<file path="src/rtl/updi_target_responder.sv">
// updi_target_responder
//   Device end of a UPDI link. Parses SYNC / opcode / address / data / key
//   fields arriving from a UART RX FIFO, services LDS, STS, LDCS, STCS and
//   KEY against an internal CS register file and a small byte memory, and
//   pushes read data and ACKs into a UART TX FIFO.
// Ports:
//   clk, rst         clock, synchronous active-high reset
//   rx_data          RX FIFO head, valid the cycle after rx_rd_en
//   rx_rd_en         pop RX FIFO (never on consecutive cycles)
//   rx_empty         RX FIFO empty
//   tx_data          byte pushed into TX FIFO
//   tx_wr_en         push TX FIFO (only when !tx_full)
//   tx_full          TX FIFO full; pending byte is held
//   break_detect     one-cycle BREAK pulse, returns parser to WAIT_SYNC
//   locked           ASI_SYS_STATUS.LOCKSTATUS
//   erase_active     high while the memory erase sweep runs
//   protocol_error   one-cycle pulse on bad SYNC or unsupported opcode
module updi_target_responder #(
  parameter int          MEM_SIZE      = 256,
  parameter int          MEM_ADDR_BITS = $clog2(MEM_SIZE),
  parameter logic [15:0] MEM_BASE      = 16'h8000,
  parameter logic [7:0]  STATUSA_RESET = 8'h30,
  parameter logic [63:0] KEY_CHIPERASE = 64'h4E564D4572617365
) (
  input  logic       clk,
  input  logic       rst,
  input  logic [7:0] rx_data,
  output logic       rx_rd_en,
  input  logic       rx_empty,
  output logic [7:0] tx_data,
  output logic       tx_wr_en,
  input  logic       tx_full,
  input  logic       break_detect,
  output logic       locked,
  output logic       erase_active,
  output logic       protocol_error
);

  typedef enum logic [3:0] {
    S_WAIT_SYNC,
    S_OPCODE,
    S_ADDR,
    S_ACK_ADDR,
    S_DATA_RX,
    S_ACK_DATA,
    S_DATA_TX,
    S_KEY_RX,
    S_KEY_TX,
    S_ERASE
  } state_t;

  typedef enum logic [2:0] {
    OP_LDS,
    OP_STS,
    OP_LDCS,
    OP_STCS,
    OP_KEY
  } op_t;

  localparam logic [7:0]  UPDI_ACK  = 8'h40;
  localparam logic [7:0]  UPDI_SYNC = 8'h55;
  // "UPDIFPGA", first character in the top byte
  localparam logic [63:0] DEVICE_ID = 64'h5550444946504741;

  state_t                   state, state_n;
  op_t                      op, op_n;
  logic                     size_a, size_a_n;
  logic                     size_b, size_b_n;
  logic                     size_c, size_c_n;
  logic [3:0]               cs_addr, cs_addr_n;
  logic [15:0]              addr, addr_n;
  logic [3:0]               idx, idx_n;
  logic [63:0]              key_sr, key_sr_n;
  logic [MEM_ADDR_BITS-1:0] erase_cnt, erase_cnt_n;
  logic                     locked_n;
  logic                     key_ok, key_ok_n;
  logic                     rx_pending, rx_pending_n;
  logic [7:0]               cs_file [16];

  logic [7:0]               mem [MEM_SIZE];

  logic                     mem_we;
  logic [MEM_ADDR_BITS-1:0] mem_wa;
  logic [7:0]               mem_wd;
  logic                     cs_we;
  logic [7:0]               cs_wd;

  logic [15:0]              cur_addr;
  logic [16:0]              mem_off;
  logic                     in_range;
  logic                     mem_ok;
  logic [MEM_ADDR_BITS-1:0] mem_idx;
  logic [7:0]               mem_rd;
  logic [7:0]               cs_rd;
  logic                     cs_writable;
  logic [63:0]              key_next;
  logic [63:0]              id_shift;
  logic                     need_byte;

  // Byte address for the current data byte; wraps at 16 bits.
  assign cur_addr = addr + {12'b0, idx};
  assign mem_off  = {1'b0, cur_addr} - {1'b0, MEM_BASE};
  assign in_range = !mem_off[16] && (mem_off < 17'(MEM_SIZE));
  assign mem_idx  = mem_off[MEM_ADDR_BITS-1:0];
  assign mem_ok   = in_range && !locked;
  assign mem_rd   = mem_ok ? mem[mem_idx] : 8'h00;

  assign key_next = {rx_data, key_sr[63:8]};
  assign id_shift = DEVICE_ID << {idx[2:0], 3'b000};

  assign cs_writable = !(cs_addr == 4'h0 || cs_addr == 4'h7 || cs_addr == 4'hB);

  // CS 0x7 bit3 is the chip-erase key flag; CS 0xB mirrors lock state and
  // the armed erase request.
  always_comb begin
    case (cs_addr)
      4'h0:    cs_rd = STATUSA_RESET;
      4'h7:    cs_rd = {4'b0, key_ok, 3'b0};
      4'hB:    cs_rd = {2'b0, (cs_file[8] == 8'h59), 4'b0, locked};
      default: cs_rd = cs_file[cs_addr];
    endcase
  end

  assign need_byte = (state == S_WAIT_SYNC) || (state == S_OPCODE) ||
                     (state == S_ADDR) || (state == S_DATA_RX) ||
                     (state == S_KEY_RX);

  always_comb begin
    state_n        = state;
    op_n           = op;
    size_a_n       = size_a;
    size_b_n       = size_b;
    size_c_n       = size_c;
    cs_addr_n      = cs_addr;
    addr_n         = addr;
    idx_n          = idx;
    key_sr_n       = key_sr;
    erase_cnt_n    = erase_cnt;
    locked_n       = locked;
    key_ok_n       = key_ok;
    rx_rd_en       = 1'b0;
    tx_wr_en       = 1'b0;
    tx_data        = '0;
    protocol_error = 1'b0;
    mem_we         = 1'b0;
    mem_wa         = mem_idx;
    mem_wd         = rx_data;
    cs_we          = 1'b0;
    cs_wd          = rx_data;

    if (rst) begin
      state_n = S_WAIT_SYNC;
    end else if (break_detect) begin
      state_n = S_WAIT_SYNC;
      idx_n   = '0;
    end else begin
      // A pop is issued only while no byte is in flight, so pops are at
      // least two cycles apart.
      rx_rd_en = need_byte && !rx_empty && !rx_pending;

      case (state)
        S_WAIT_SYNC: begin
          if (rx_pending) begin
            if (rx_data == UPDI_SYNC) begin
              state_n = S_OPCODE;
            end else begin
              protocol_error = 1'b1;
            end
          end
        end

        S_OPCODE: begin
          if (rx_pending) begin
            idx_n   = '0;
            state_n = S_WAIT_SYNC;
            case (rx_data[7:5])
              3'b000, 3'b010: begin
                if (rx_data[3] || rx_data[1]) begin
                  protocol_error = 1'b1;
                end else begin
                  op_n     = (rx_data[6]) ? OP_STS : OP_LDS;
                  size_a_n = rx_data[2];
                  size_b_n = rx_data[0];
                  state_n  = S_ADDR;
                end
              end
              3'b100: begin
                op_n      = OP_LDCS;
                cs_addr_n = rx_data[3:0];
                state_n   = S_DATA_TX;
              end
              3'b110: begin
                op_n      = OP_STCS;
                cs_addr_n = rx_data[3:0];
                state_n   = S_DATA_RX;
              end
              3'b111: begin
                if (rx_data[1]) begin
                  protocol_error = 1'b1;
                end else begin
                  op_n     = OP_KEY;
                  size_c_n = rx_data[0];
                  state_n  = rx_data[2] ? S_KEY_TX : S_KEY_RX;
                end
              end
              default: protocol_error = 1'b1;
            endcase
          end
        end

        S_ADDR: begin
          if (rx_pending) begin
            if (idx == 4'd0) begin
              addr_n = {8'h00, rx_data};
            end else begin
              addr_n = {rx_data, addr[7:0]};
            end
            if (idx == 4'd0 && size_a) begin
              idx_n = 4'd1;
            end else begin
              idx_n   = '0;
              state_n = (op == OP_STS) ? S_ACK_ADDR : S_DATA_TX;
            end
          end
        end

        S_ACK_ADDR: begin
          tx_data = UPDI_ACK;
          if (!tx_full) begin
            tx_wr_en = 1'b1;
            state_n  = S_DATA_RX;
          end
        end

        S_DATA_RX: begin
          if (rx_pending) begin
            if (op == OP_STCS) begin
              cs_we   = cs_writable;
              state_n = S_WAIT_SYNC;
              // Second half of the erase handshake: 0x59 then 0x00 to CS 0x8
              // with the key accepted.
              if (cs_addr == 4'h8 && rx_data == 8'h00 &&
                  cs_file[8] == 8'h59 && key_ok) begin
                erase_cnt_n = '0;
                state_n     = S_ERASE;
              end
            end else begin
              mem_we = mem_ok;
              if (idx == {3'b0, size_b}) begin
                idx_n   = '0;
                state_n = S_ACK_DATA;
              end else begin
                idx_n = idx + 4'd1;
              end
            end
          end
        end

        S_ACK_DATA: begin
          tx_data = UPDI_ACK;
          if (!tx_full) begin
            tx_wr_en = 1'b1;
            state_n  = S_WAIT_SYNC;
          end
        end

        S_DATA_TX: begin
          tx_data = (op == OP_LDCS) ? cs_rd : mem_rd;
          if (!tx_full) begin
            tx_wr_en = 1'b1;
            if (op == OP_LDCS || idx == {3'b0, size_b}) begin
              idx_n   = '0;
              state_n = S_WAIT_SYNC;
            end else begin
              idx_n = idx + 4'd1;
            end
          end
        end

        S_KEY_RX: begin
          if (rx_pending) begin
            key_sr_n = key_next;
            if (idx == (size_c ? 4'd15 : 4'd7)) begin
              idx_n   = '0;
              state_n = S_WAIT_SYNC;
              if (!size_c && key_next == KEY_CHIPERASE) begin
                key_ok_n = 1'b1;
              end
            end else begin
              idx_n = idx + 4'd1;
            end
          end
        end

        S_KEY_TX: begin
          tx_data = id_shift[63:56];
          if (!tx_full) begin
            tx_wr_en = 1'b1;
            if (idx == 4'd7) begin
              idx_n   = '0;
              state_n = S_WAIT_SYNC;
            end else begin
              idx_n = idx + 4'd1;
            end
          end
        end

        S_ERASE: begin
          mem_we = 1'b1;
          mem_wa = erase_cnt;
          mem_wd = 8'hFF;
          if (erase_cnt == MEM_ADDR_BITS'(MEM_SIZE - 1)) begin
            locked_n = 1'b0;
            key_ok_n = 1'b0;
            state_n  = S_WAIT_SYNC;
          end else begin
            erase_cnt_n = erase_cnt + 1'b1;
          end
        end

        default: state_n = S_WAIT_SYNC;
      endcase
    end

    rx_pending_n = rx_rd_en;
  end

  always_ff @(posedge clk) begin
    if (rst) begin
      state      <= S_WAIT_SYNC;
      op         <= OP_LDS;
      size_a     <= 1'b0;
      size_b     <= 1'b0;
      size_c     <= 1'b0;
      cs_addr    <= '0;
      addr       <= '0;
      idx        <= '0;
      key_sr     <= '0;
      erase_cnt  <= '0;
      locked     <= 1'b1;
      key_ok     <= 1'b0;
      rx_pending <= 1'b0;
      for (int unsigned i = 0; i < 16; i++) begin
        cs_file[i] <= '0;
      end
    end else begin
      state      <= state_n;
      op         <= op_n;
      size_a     <= size_a_n;
      size_b     <= size_b_n;
      size_c     <= size_c_n;
      cs_addr    <= cs_addr_n;
      addr       <= addr_n;
      idx        <= idx_n;
      key_sr     <= key_sr_n;
      erase_cnt  <= erase_cnt_n;
      locked     <= locked_n;
      key_ok     <= key_ok_n;
      rx_pending <= rx_pending_n;
      if (cs_we) begin
        cs_file[cs_addr] <= cs_wd;
      end
    end
  end

  // Memory contents are deliberately not reset.
  always_ff @(posedge clk) begin
    if (mem_we) begin
      mem[mem_wa] <= mem_wd;
    end
  end

  assign erase_active = (state == S_ERASE);

endmodule

</file>
<file path="config.mk">
export PLATFORM = ihp-sg13g2
export DESIGN_NAME = updi_target_responder
export DESIGN_NICKNAME = d
export VERILOG_FILES = /design/src/rtl/updi_target_responder.sv
export SDC_FILE = /design/constraint.sdc
export NUM_CORES = 2
export LEC_CHECK = 0
export BUFFER_PORTS_ARGS = -buffer_cell sg13g2_buf_2
export CORE_MARGIN = 18
export CORE_UTILIZATION = 45
export CTS_BUF_LIST = sg13g2_buf_8
export CTS_CLUSTER_DIAMETER = 200
export CTS_CLUSTER_SIZE = 4
export DETAILED_ROUTE_END_ITERATION = 6
export PLACE_DENSITY = 0.61
export REMOVE_ABC_BUFFERS = 1
export SLEW_MARGIN = 20
export SYNTH_ARGS = -nofsm -noshare
export SYNTH_HDL_FRONTEND = slang
export SYNTH_SLANG_ARGS = --single-unit
</file>
<file path="constraint.sdc">
create_clock -name clk -period 2.6 [get_ports clk]
set_input_delay 0.52 -clock clk [delete_from_list [all_inputs] [get_ports clk]]
set_output_delay 0.52 -clock clk [all_outputs]
set_load 0.01 [all_outputs]
</file>
Word level (Yosys, flattened, before mapping)
Memory sizes are Yosys's and may differ from the RTL's. A register that Yosys moved wholly into a read port is not among the register bits.
Index checks and enable logic that the tools add are counted.
W data, S select, Z words.

cells by class
  add/sub/neg operators = 4
  order comparisons = 1
  equal/unequal tests = 49
  shift operators = 1
  multiplexer cells = 102
  bitwise operators = 3
  reductions and logical operators = 50

operator list
  cell                      number
  $mux W4                   35
  $mux W8                   15
  $eq A64 B63 Y1 const B    1
  $shl A63 B6 Y64 const A   1
  $pmux W8 S3               2
  $pmux W4 S10              1
  $mux W1                   36
  $ne A2 B2 Y1 const B      16
  $eq A4 B3 Y1 const B      6
  $pmux W4 S6               1
  $reduce_and A6 Y1         3
  $lt A17 B9 Y1 const B     1
  $sub A16 B16 Y17 const B  1
  $add A16 B4 Y16           1
  $eq A4 B4 Y1 const B      4
  $eq A8 B7 Y1 const B      2
  $mux W16                  1
  $pmux W4 S4               1
  $pmux W8 S2               1
  $reduce_and A16 Y1        1
  $logic_not A4 Y1          3
  $ne A2 B1 Y1 const B      6
  $pmux W3 S4               1
  $reduce_and A5 Y1         2
  other kinds (30)          68

storage, ports and cells
  flip-flop bits (word level) = 109
  RAM bits = 2176
  input port bits = 13
  output and inout bits = 13
  word-level logic and storage cells = 226
  memories = 2

memories
  memory   words  bits a word  read ports  clocked after Yosys merged registers in  write ports  line  source
  mem      256    8            1           0                                        1            80    logic [7:0] mem [MEM_SIZE];
  cs_file  16     8            2           1                                        16           78    logic [7:0] cs_file [16];

Longest topological paths before layout
  depth in word-level cells = 14
  mapped depth = 19
  mapped depth without buffers = 11

Least setup slack after synthesis
Ideal clock, no wire load.

  path type = register -> output
  start = register addr[0]
  end = output port tx_data[1]
  arrival = 1.933 ns
  required time = 2.080 ns
  setup slack = 0.147 ns
  cell stages (with the launch flop) = 12
  buffers on the path = 5
  cells stage by stage = dfrbpq_1 -> buf_8 -> xor2_1 -> buf_2 -> buf_4 -> buf_2 -> buf_2 -> mux4_1 -> mux4_1 -> mux4_1 -> a21o_1 -> or4_1

on the way
  word-level cells in the longest chain between the ends = 10

RTL lines
  item                                                     line  source
  start, declared                                          71    logic [15:0] addr, addr_n;
  start signal, assigned                                   353   addr <= addr_n;
  $add A16 B4 Y16 (*)                                      101   assign cur_addr = addr + {12'b0, idx};
  $sub A16 B16 Y17 (*)                                     102   assign mem_off = {1'b0, cur_addr} - {1'b0, MEM_BASE};
  branches (longest 3 deep; another with $mem_v2 Z256 W8)  -
  $mux W8 (*)                                              106   assign mem_rd = mem_ok ? mem[mem_idx] : 8'h00;
  $mux W8 (*)                                              268   tx_data = (op == OP_LDCS) ? cs_rd : mem_rd;
  $pmux W8 S3 (*)                                          161   case (state)
  $mux W8 (*)                                              153   end else if (break_detect) begin
  $mux W8 (*)                                              151   if (rst) begin
  end, declared                                            30    output logic [7:0] tx_data,

Every way passes the cells marked *.

Final worst setup path
  start = register idx[0]
  end = output port tx_data[4]

on the way
  word-level cells in the longest chain between the ends = 10

RTL lines
  item                                                      line  source
  start, declared                                           72    logic [3:0] idx, idx_n;
  start signal, assigned                                    354   idx <= idx_n;
  branches (longest 7 deep; another with $sub A16 B16 Y17)  -
  $pmux W8 S3 (*)                                           161
  $mux W8 (*)                                               153
  $mux W8 (*)                                               151

Marked as above.

==> impl_metrics.json <==
{
  "tritoncts_buffer_count": 710,
  "worstReg2RegEnd": "mem[113][3]",
  "report.final.hold_viol_count": 0,
  "final_setup_vio_count": 912,
  "timing.reg2reg.setup_slack_ns": -0.12,
  "critical_path_required_ns": 2.08,
  "worst_max_slew_pin_slew_ns": 0.495,
  "via_count_of_the_first_global_routing_pass": 75600,
  "critical_path.max_fanout": 8,
  "timing.reg2reg.worst_path_depth": 20,
  "fanout_violations": 2,
  "routabilityCongestion": 0.486,
  "final_max_slew_viol_count": 0,
  "io_pins": 26,
  "clk_pin_slew_ns": 0.02,
  "worst_case_clock_buffer_depth": 4,
  "final.period_utilization_pct": 144,
  "violations_in_the_final_reports": "max-fanout violations, negative setup slack",
  "port_buffers": 25,
  "final_wirelength_mm": 437,
  "grt.total_usage_pct": 11.0,
  "ys_types": 39,
  "cpLargestDelayFamily": "buffers and inverters",
  "syn_area_per_cell_sq_um": 26.4,
  "post-route-min-period_ns": 3.75,
  "timing.setup.critical_path_class": "flop to primary output",
  "grt_start_max_net_pins": 17,
  "synth_top_cell_area_share_pct": 54.9,
  "place.detailed.hpwl_mm": 325,
  "drive_above_1_share_pct": 18.9,
  "drcViolationCount": 0,
  "maxCapViolations": 0,
  "die-height_microns": 705,
  "mappedNetlistArea_sq_mm": 0.201,
  "final_design_area_no_fill_sq_mm": 0.251,
  "layout.filler_cells": 21900,
  "tritoncts": "done",
  "overflow": 0,
  "synth_seq_area_share_pct": 54.9,
  "clock_sink_count": 2257,
  "tap-cell-count": 0,
  "most_common_flop_cell_mapped_by_yosys": "sg13g2_dfrbpq_1",
  "start_util_pct": 45.3,
  "worstSetupStartpointType": "flop",
  "fmax_mhz": 266,
  "cp_cell_sequence": "buf_1, xor2_1, buf_8, buf_16, buf_2, buf_1, mux4_1, mux2_1, nor4_2, or4_1, or4_1, a21o_2, nand3_1, buf_2",
  "crit_slowest_cell": "sg13g2_mux4_1",
  "worstReg2RegStart": "idx[2]",
  "buffer_type_at_the_clock_tree_root": "sg13g2_buf_8",
  "setup_slack_ns": -1.15,
  "postPlaceCellArea_sq_mm": 0.227,
  "rsz0062_at_grt": "true",
  "dr_total_vias": 68900,
  "outcome": "finished, violations left",
  "flow.area_growth_from_synthesis_pct": 24.4,
  "max-vdd-ir-drop_uv": 12100,
  "die_width_microns": 705,
  "grt_antenna_before_repair": 6,
  "synth_area_leaders": "sg13g2_dfrbpq_1 55%, sg13g2_mux2_1 20%, sg13g2_mux4_1 11%",
  "std_cell_rows": 176,
  "post_drt_wl_per_cell_microns": 38.0,
  "cp_data_arrival_time_ns": 3.23,
  "syn-instance-count": 7620,
  "leakagePower_nw": 14100,
  "final_core_util_pct": 56.3,
  "setup.worst_path.end_class": "primary output",
  "maxSlewHeadroom_pct": 80.3,
  "yosys_warnings": 1,
  "worst_hold_slack_ns": 0.205,
  "slowest_delay_ns": 0.28,
  "timing.hold.worst.class": "input pin to flop",
  "yosys_register_bits": 2257,
  "routed_via_density": 5.99,
  "worstHoldStart": "rx_data[6]",
  "core_area_sq_mm": 0.445,
  "drt-initial-drc-count": 3297,
  "grt_pass1_wl_mm": 630,
  "buffers_plus_inverters_on_the_worst_setup_path": 6,
  "detail_route.first_pass.iterations": 5,
  "p_per_area_mw_per_mm2": 329,
  "clk-insertion-delay-late_ns": 0.58,
  "hold_path_stages": 3,
  "yosysTopAreaCell": "sg13g2_dfrbpq_1",
  "htree_levels": 7,
  "drtAntennaViolNets": 0,
  "die_outline_area_sq_mm": 0.497,
  "worst_hold_path.endpoint": "addr[6]",
  "num-nets-final": 11400,
  "fin_skew_ns": 0.0273
}
## cells in the final DEF (no fill, tap or decap), types with 50 or more instances in the layout
cell type / instances
sg13g2_a21oi_1: 118
sg13g2_a22oi_1: 50
sg13g2_and2_1: 56
sg13g2_buf_1: 752
sg13g2_buf_16: 112
sg13g2_buf_2: 279
sg13g2_buf_4: 142
sg13g2_buf_8: 1279
sg13g2_dfrbpq_1: 2252
sg13g2_inv_1: 61
sg13g2_mux2_1: 2229
sg13g2_mux4_1: 599
sg13g2_nand2_1: 259
sg13g2_nand2_2: 133
sg13g2_nand3_1: 114
sg13g2_nor2_1: 72
sg13g2_nor2_2: 172
sg13g2_nor2b_1: 75
sg13g2_o21ai_1: 148
sg13g2_tiehi: 2257
## cells in the mapped netlist (2+ instances only)
cell type	n
sg13g2_mux4_1	599
sg13g2_a221oi_1	17
sg13g2_or2_1	50
sg13g2_nor3_2	2
sg13g2_nand2b_1	41
sg13g2_nor2b_1	75
sg13g2_or4_1	14
sg13g2_xor2_1	8
sg13g2_buf_16	17
sg13g2_and4_1	4
sg13g2_nand3b_1	6
sg13g2_nand3_1	114
sg13g2_nor4_2	2
sg13g2_nor2_2	169
sg13g2_inv_1	60
sg13g2_buf_1	354
sg13g2_a21oi_1	120
sg13g2_nand2_1	270
sg13g2_buf_8	210
sg13g2_o21ai_1	148
sg13g2_a21o_1	18
sg13g2_buf_2	173
sg13g2_mux2_1	2239
sg13g2_or3_1	7
sg13g2_xnor2_1	10
sg13g2_nor2_1	75
sg13g2_and3_1	6
sg13g2_a22oi_1	50
sg13g2_nor4_1	39
sg13g2_nand2_2	122
sg13g2_buf_4	200
sg13g2_nor3_1	42
sg13g2_dfrbpq_1	2257
sg13g2_nand4_1	40
sg13g2_and2_1	58
## per-layer routing
metal,global-route usage (%),vias to the layer above,wire length [microns]
Metal1,-,35500,-
Metal4,0.238,22,9220
Metal5,0,-,156
Metal2,25.4,32400,223000
Metal3,19.1,953,205000
## registers in the layout, summed over array words and instances (netlist names), named ones only
name,cells
size_c,1
size_a,1
cs_file,104
cs_addr,4
mem,2048
state,4
size_b,1
addr,16
rx_pending,1
idx,4
erase_cnt,8
key_sr,56
key_ok,1
op,3
locked,1
## logic make-up after synthesis
group | Yosys count | synth area share (%)
multiplexers | 2838 | 31.5
flip-flops | 2257 | 54.9
AND/OR/NAND/NOR | 1136 | 5.24
buffers and inverters | 1016 | 6.51
AO/OA/AOI/OAI | 354 | 1.72
XOR/XNOR | 18 | 0.130
other | 1 | 0.00360
## cell type report
type                            instances  area, sq um  area share [%]
Clock buffer                          785        18500            7.39
Timing Repair Buffer                 1780        26800            10.7
Multi-Input combinational cell       4346        78000            31.1
Clock inverter                          2         12.7         0.00507
Tie cell                             2257        16400            6.54
Inverter                               62          345           0.138
Antenna cell                            3         16.3         0.00652
Sequential cell                      2257       111000            44.1
## how the worst max path moves through the flow
stage | to | slack, ns | cells after the start | startpoint
5_1_grt | tx_data[6] | -1.45 | 19 | idx[0]
4_1_cts | tx_data[2] | -1.29 | 16 | idx[0]
2_1_floorplan | tx_data[1] | -32.20 | 8 | idx[0]
6_report | tx_data[4] | -1.15 | 14 | idx[0]
3_5_place_dp | tx_data[1] | -1.36 | 16 | idx[0]
3_3_place_gp | tx_data[1] | -1.38 | 16 | idx[0]
## what timing repair did
item | in CTS | in global routing
pin swaps | 125 | 71
endpoints found under the hold margin | 1 | 0
hold buffers | 1 | 0
resized for setup | 215 | 130
setup endpoints to repair | 1808 | 1960
setup buffers | 144 | 51
## power by group
| group | total (mW) | internal (mW) | switching [mW] |
|---|---|---|---|
| Sequential | 47.1 | 47.1 | 0.00401 |
| Combinational | 1.70 | 0.627 | 1.07 |
| Clock | 33.6 | 22.0 | 11.6 |
| Total | 82.4 | 69.7 | 12.6 |
## worst reg2reg max path, delay by kind of cell, from the launching register on
| family | cells | stage delay [ns] |
|---|---|---|
| buf+inv | 10 | 1.01 |
| simple gates | 7 | 0.76 |
| compound gates | 2 | 0.45 |
| flops | 1 | 0.21 |
| mux | 1 | 0.15 |
## metrics by stage
step                TNS [ns]  worst slack [ns]  power [mW]  cells
floorplan                  -            -32.20        50.7   8922
global placement     -160.28             -1.38        49.0  10500
detailed placement   -181.80             -1.36        49.0  10500
CTS                    -9.94             -1.29        82.3  11400
global route         -245.00             -1.45        84.2  11500
finish                -31.86             -1.15        82.4  11500
Note: power is estimated with default switching activity, not from simulation.
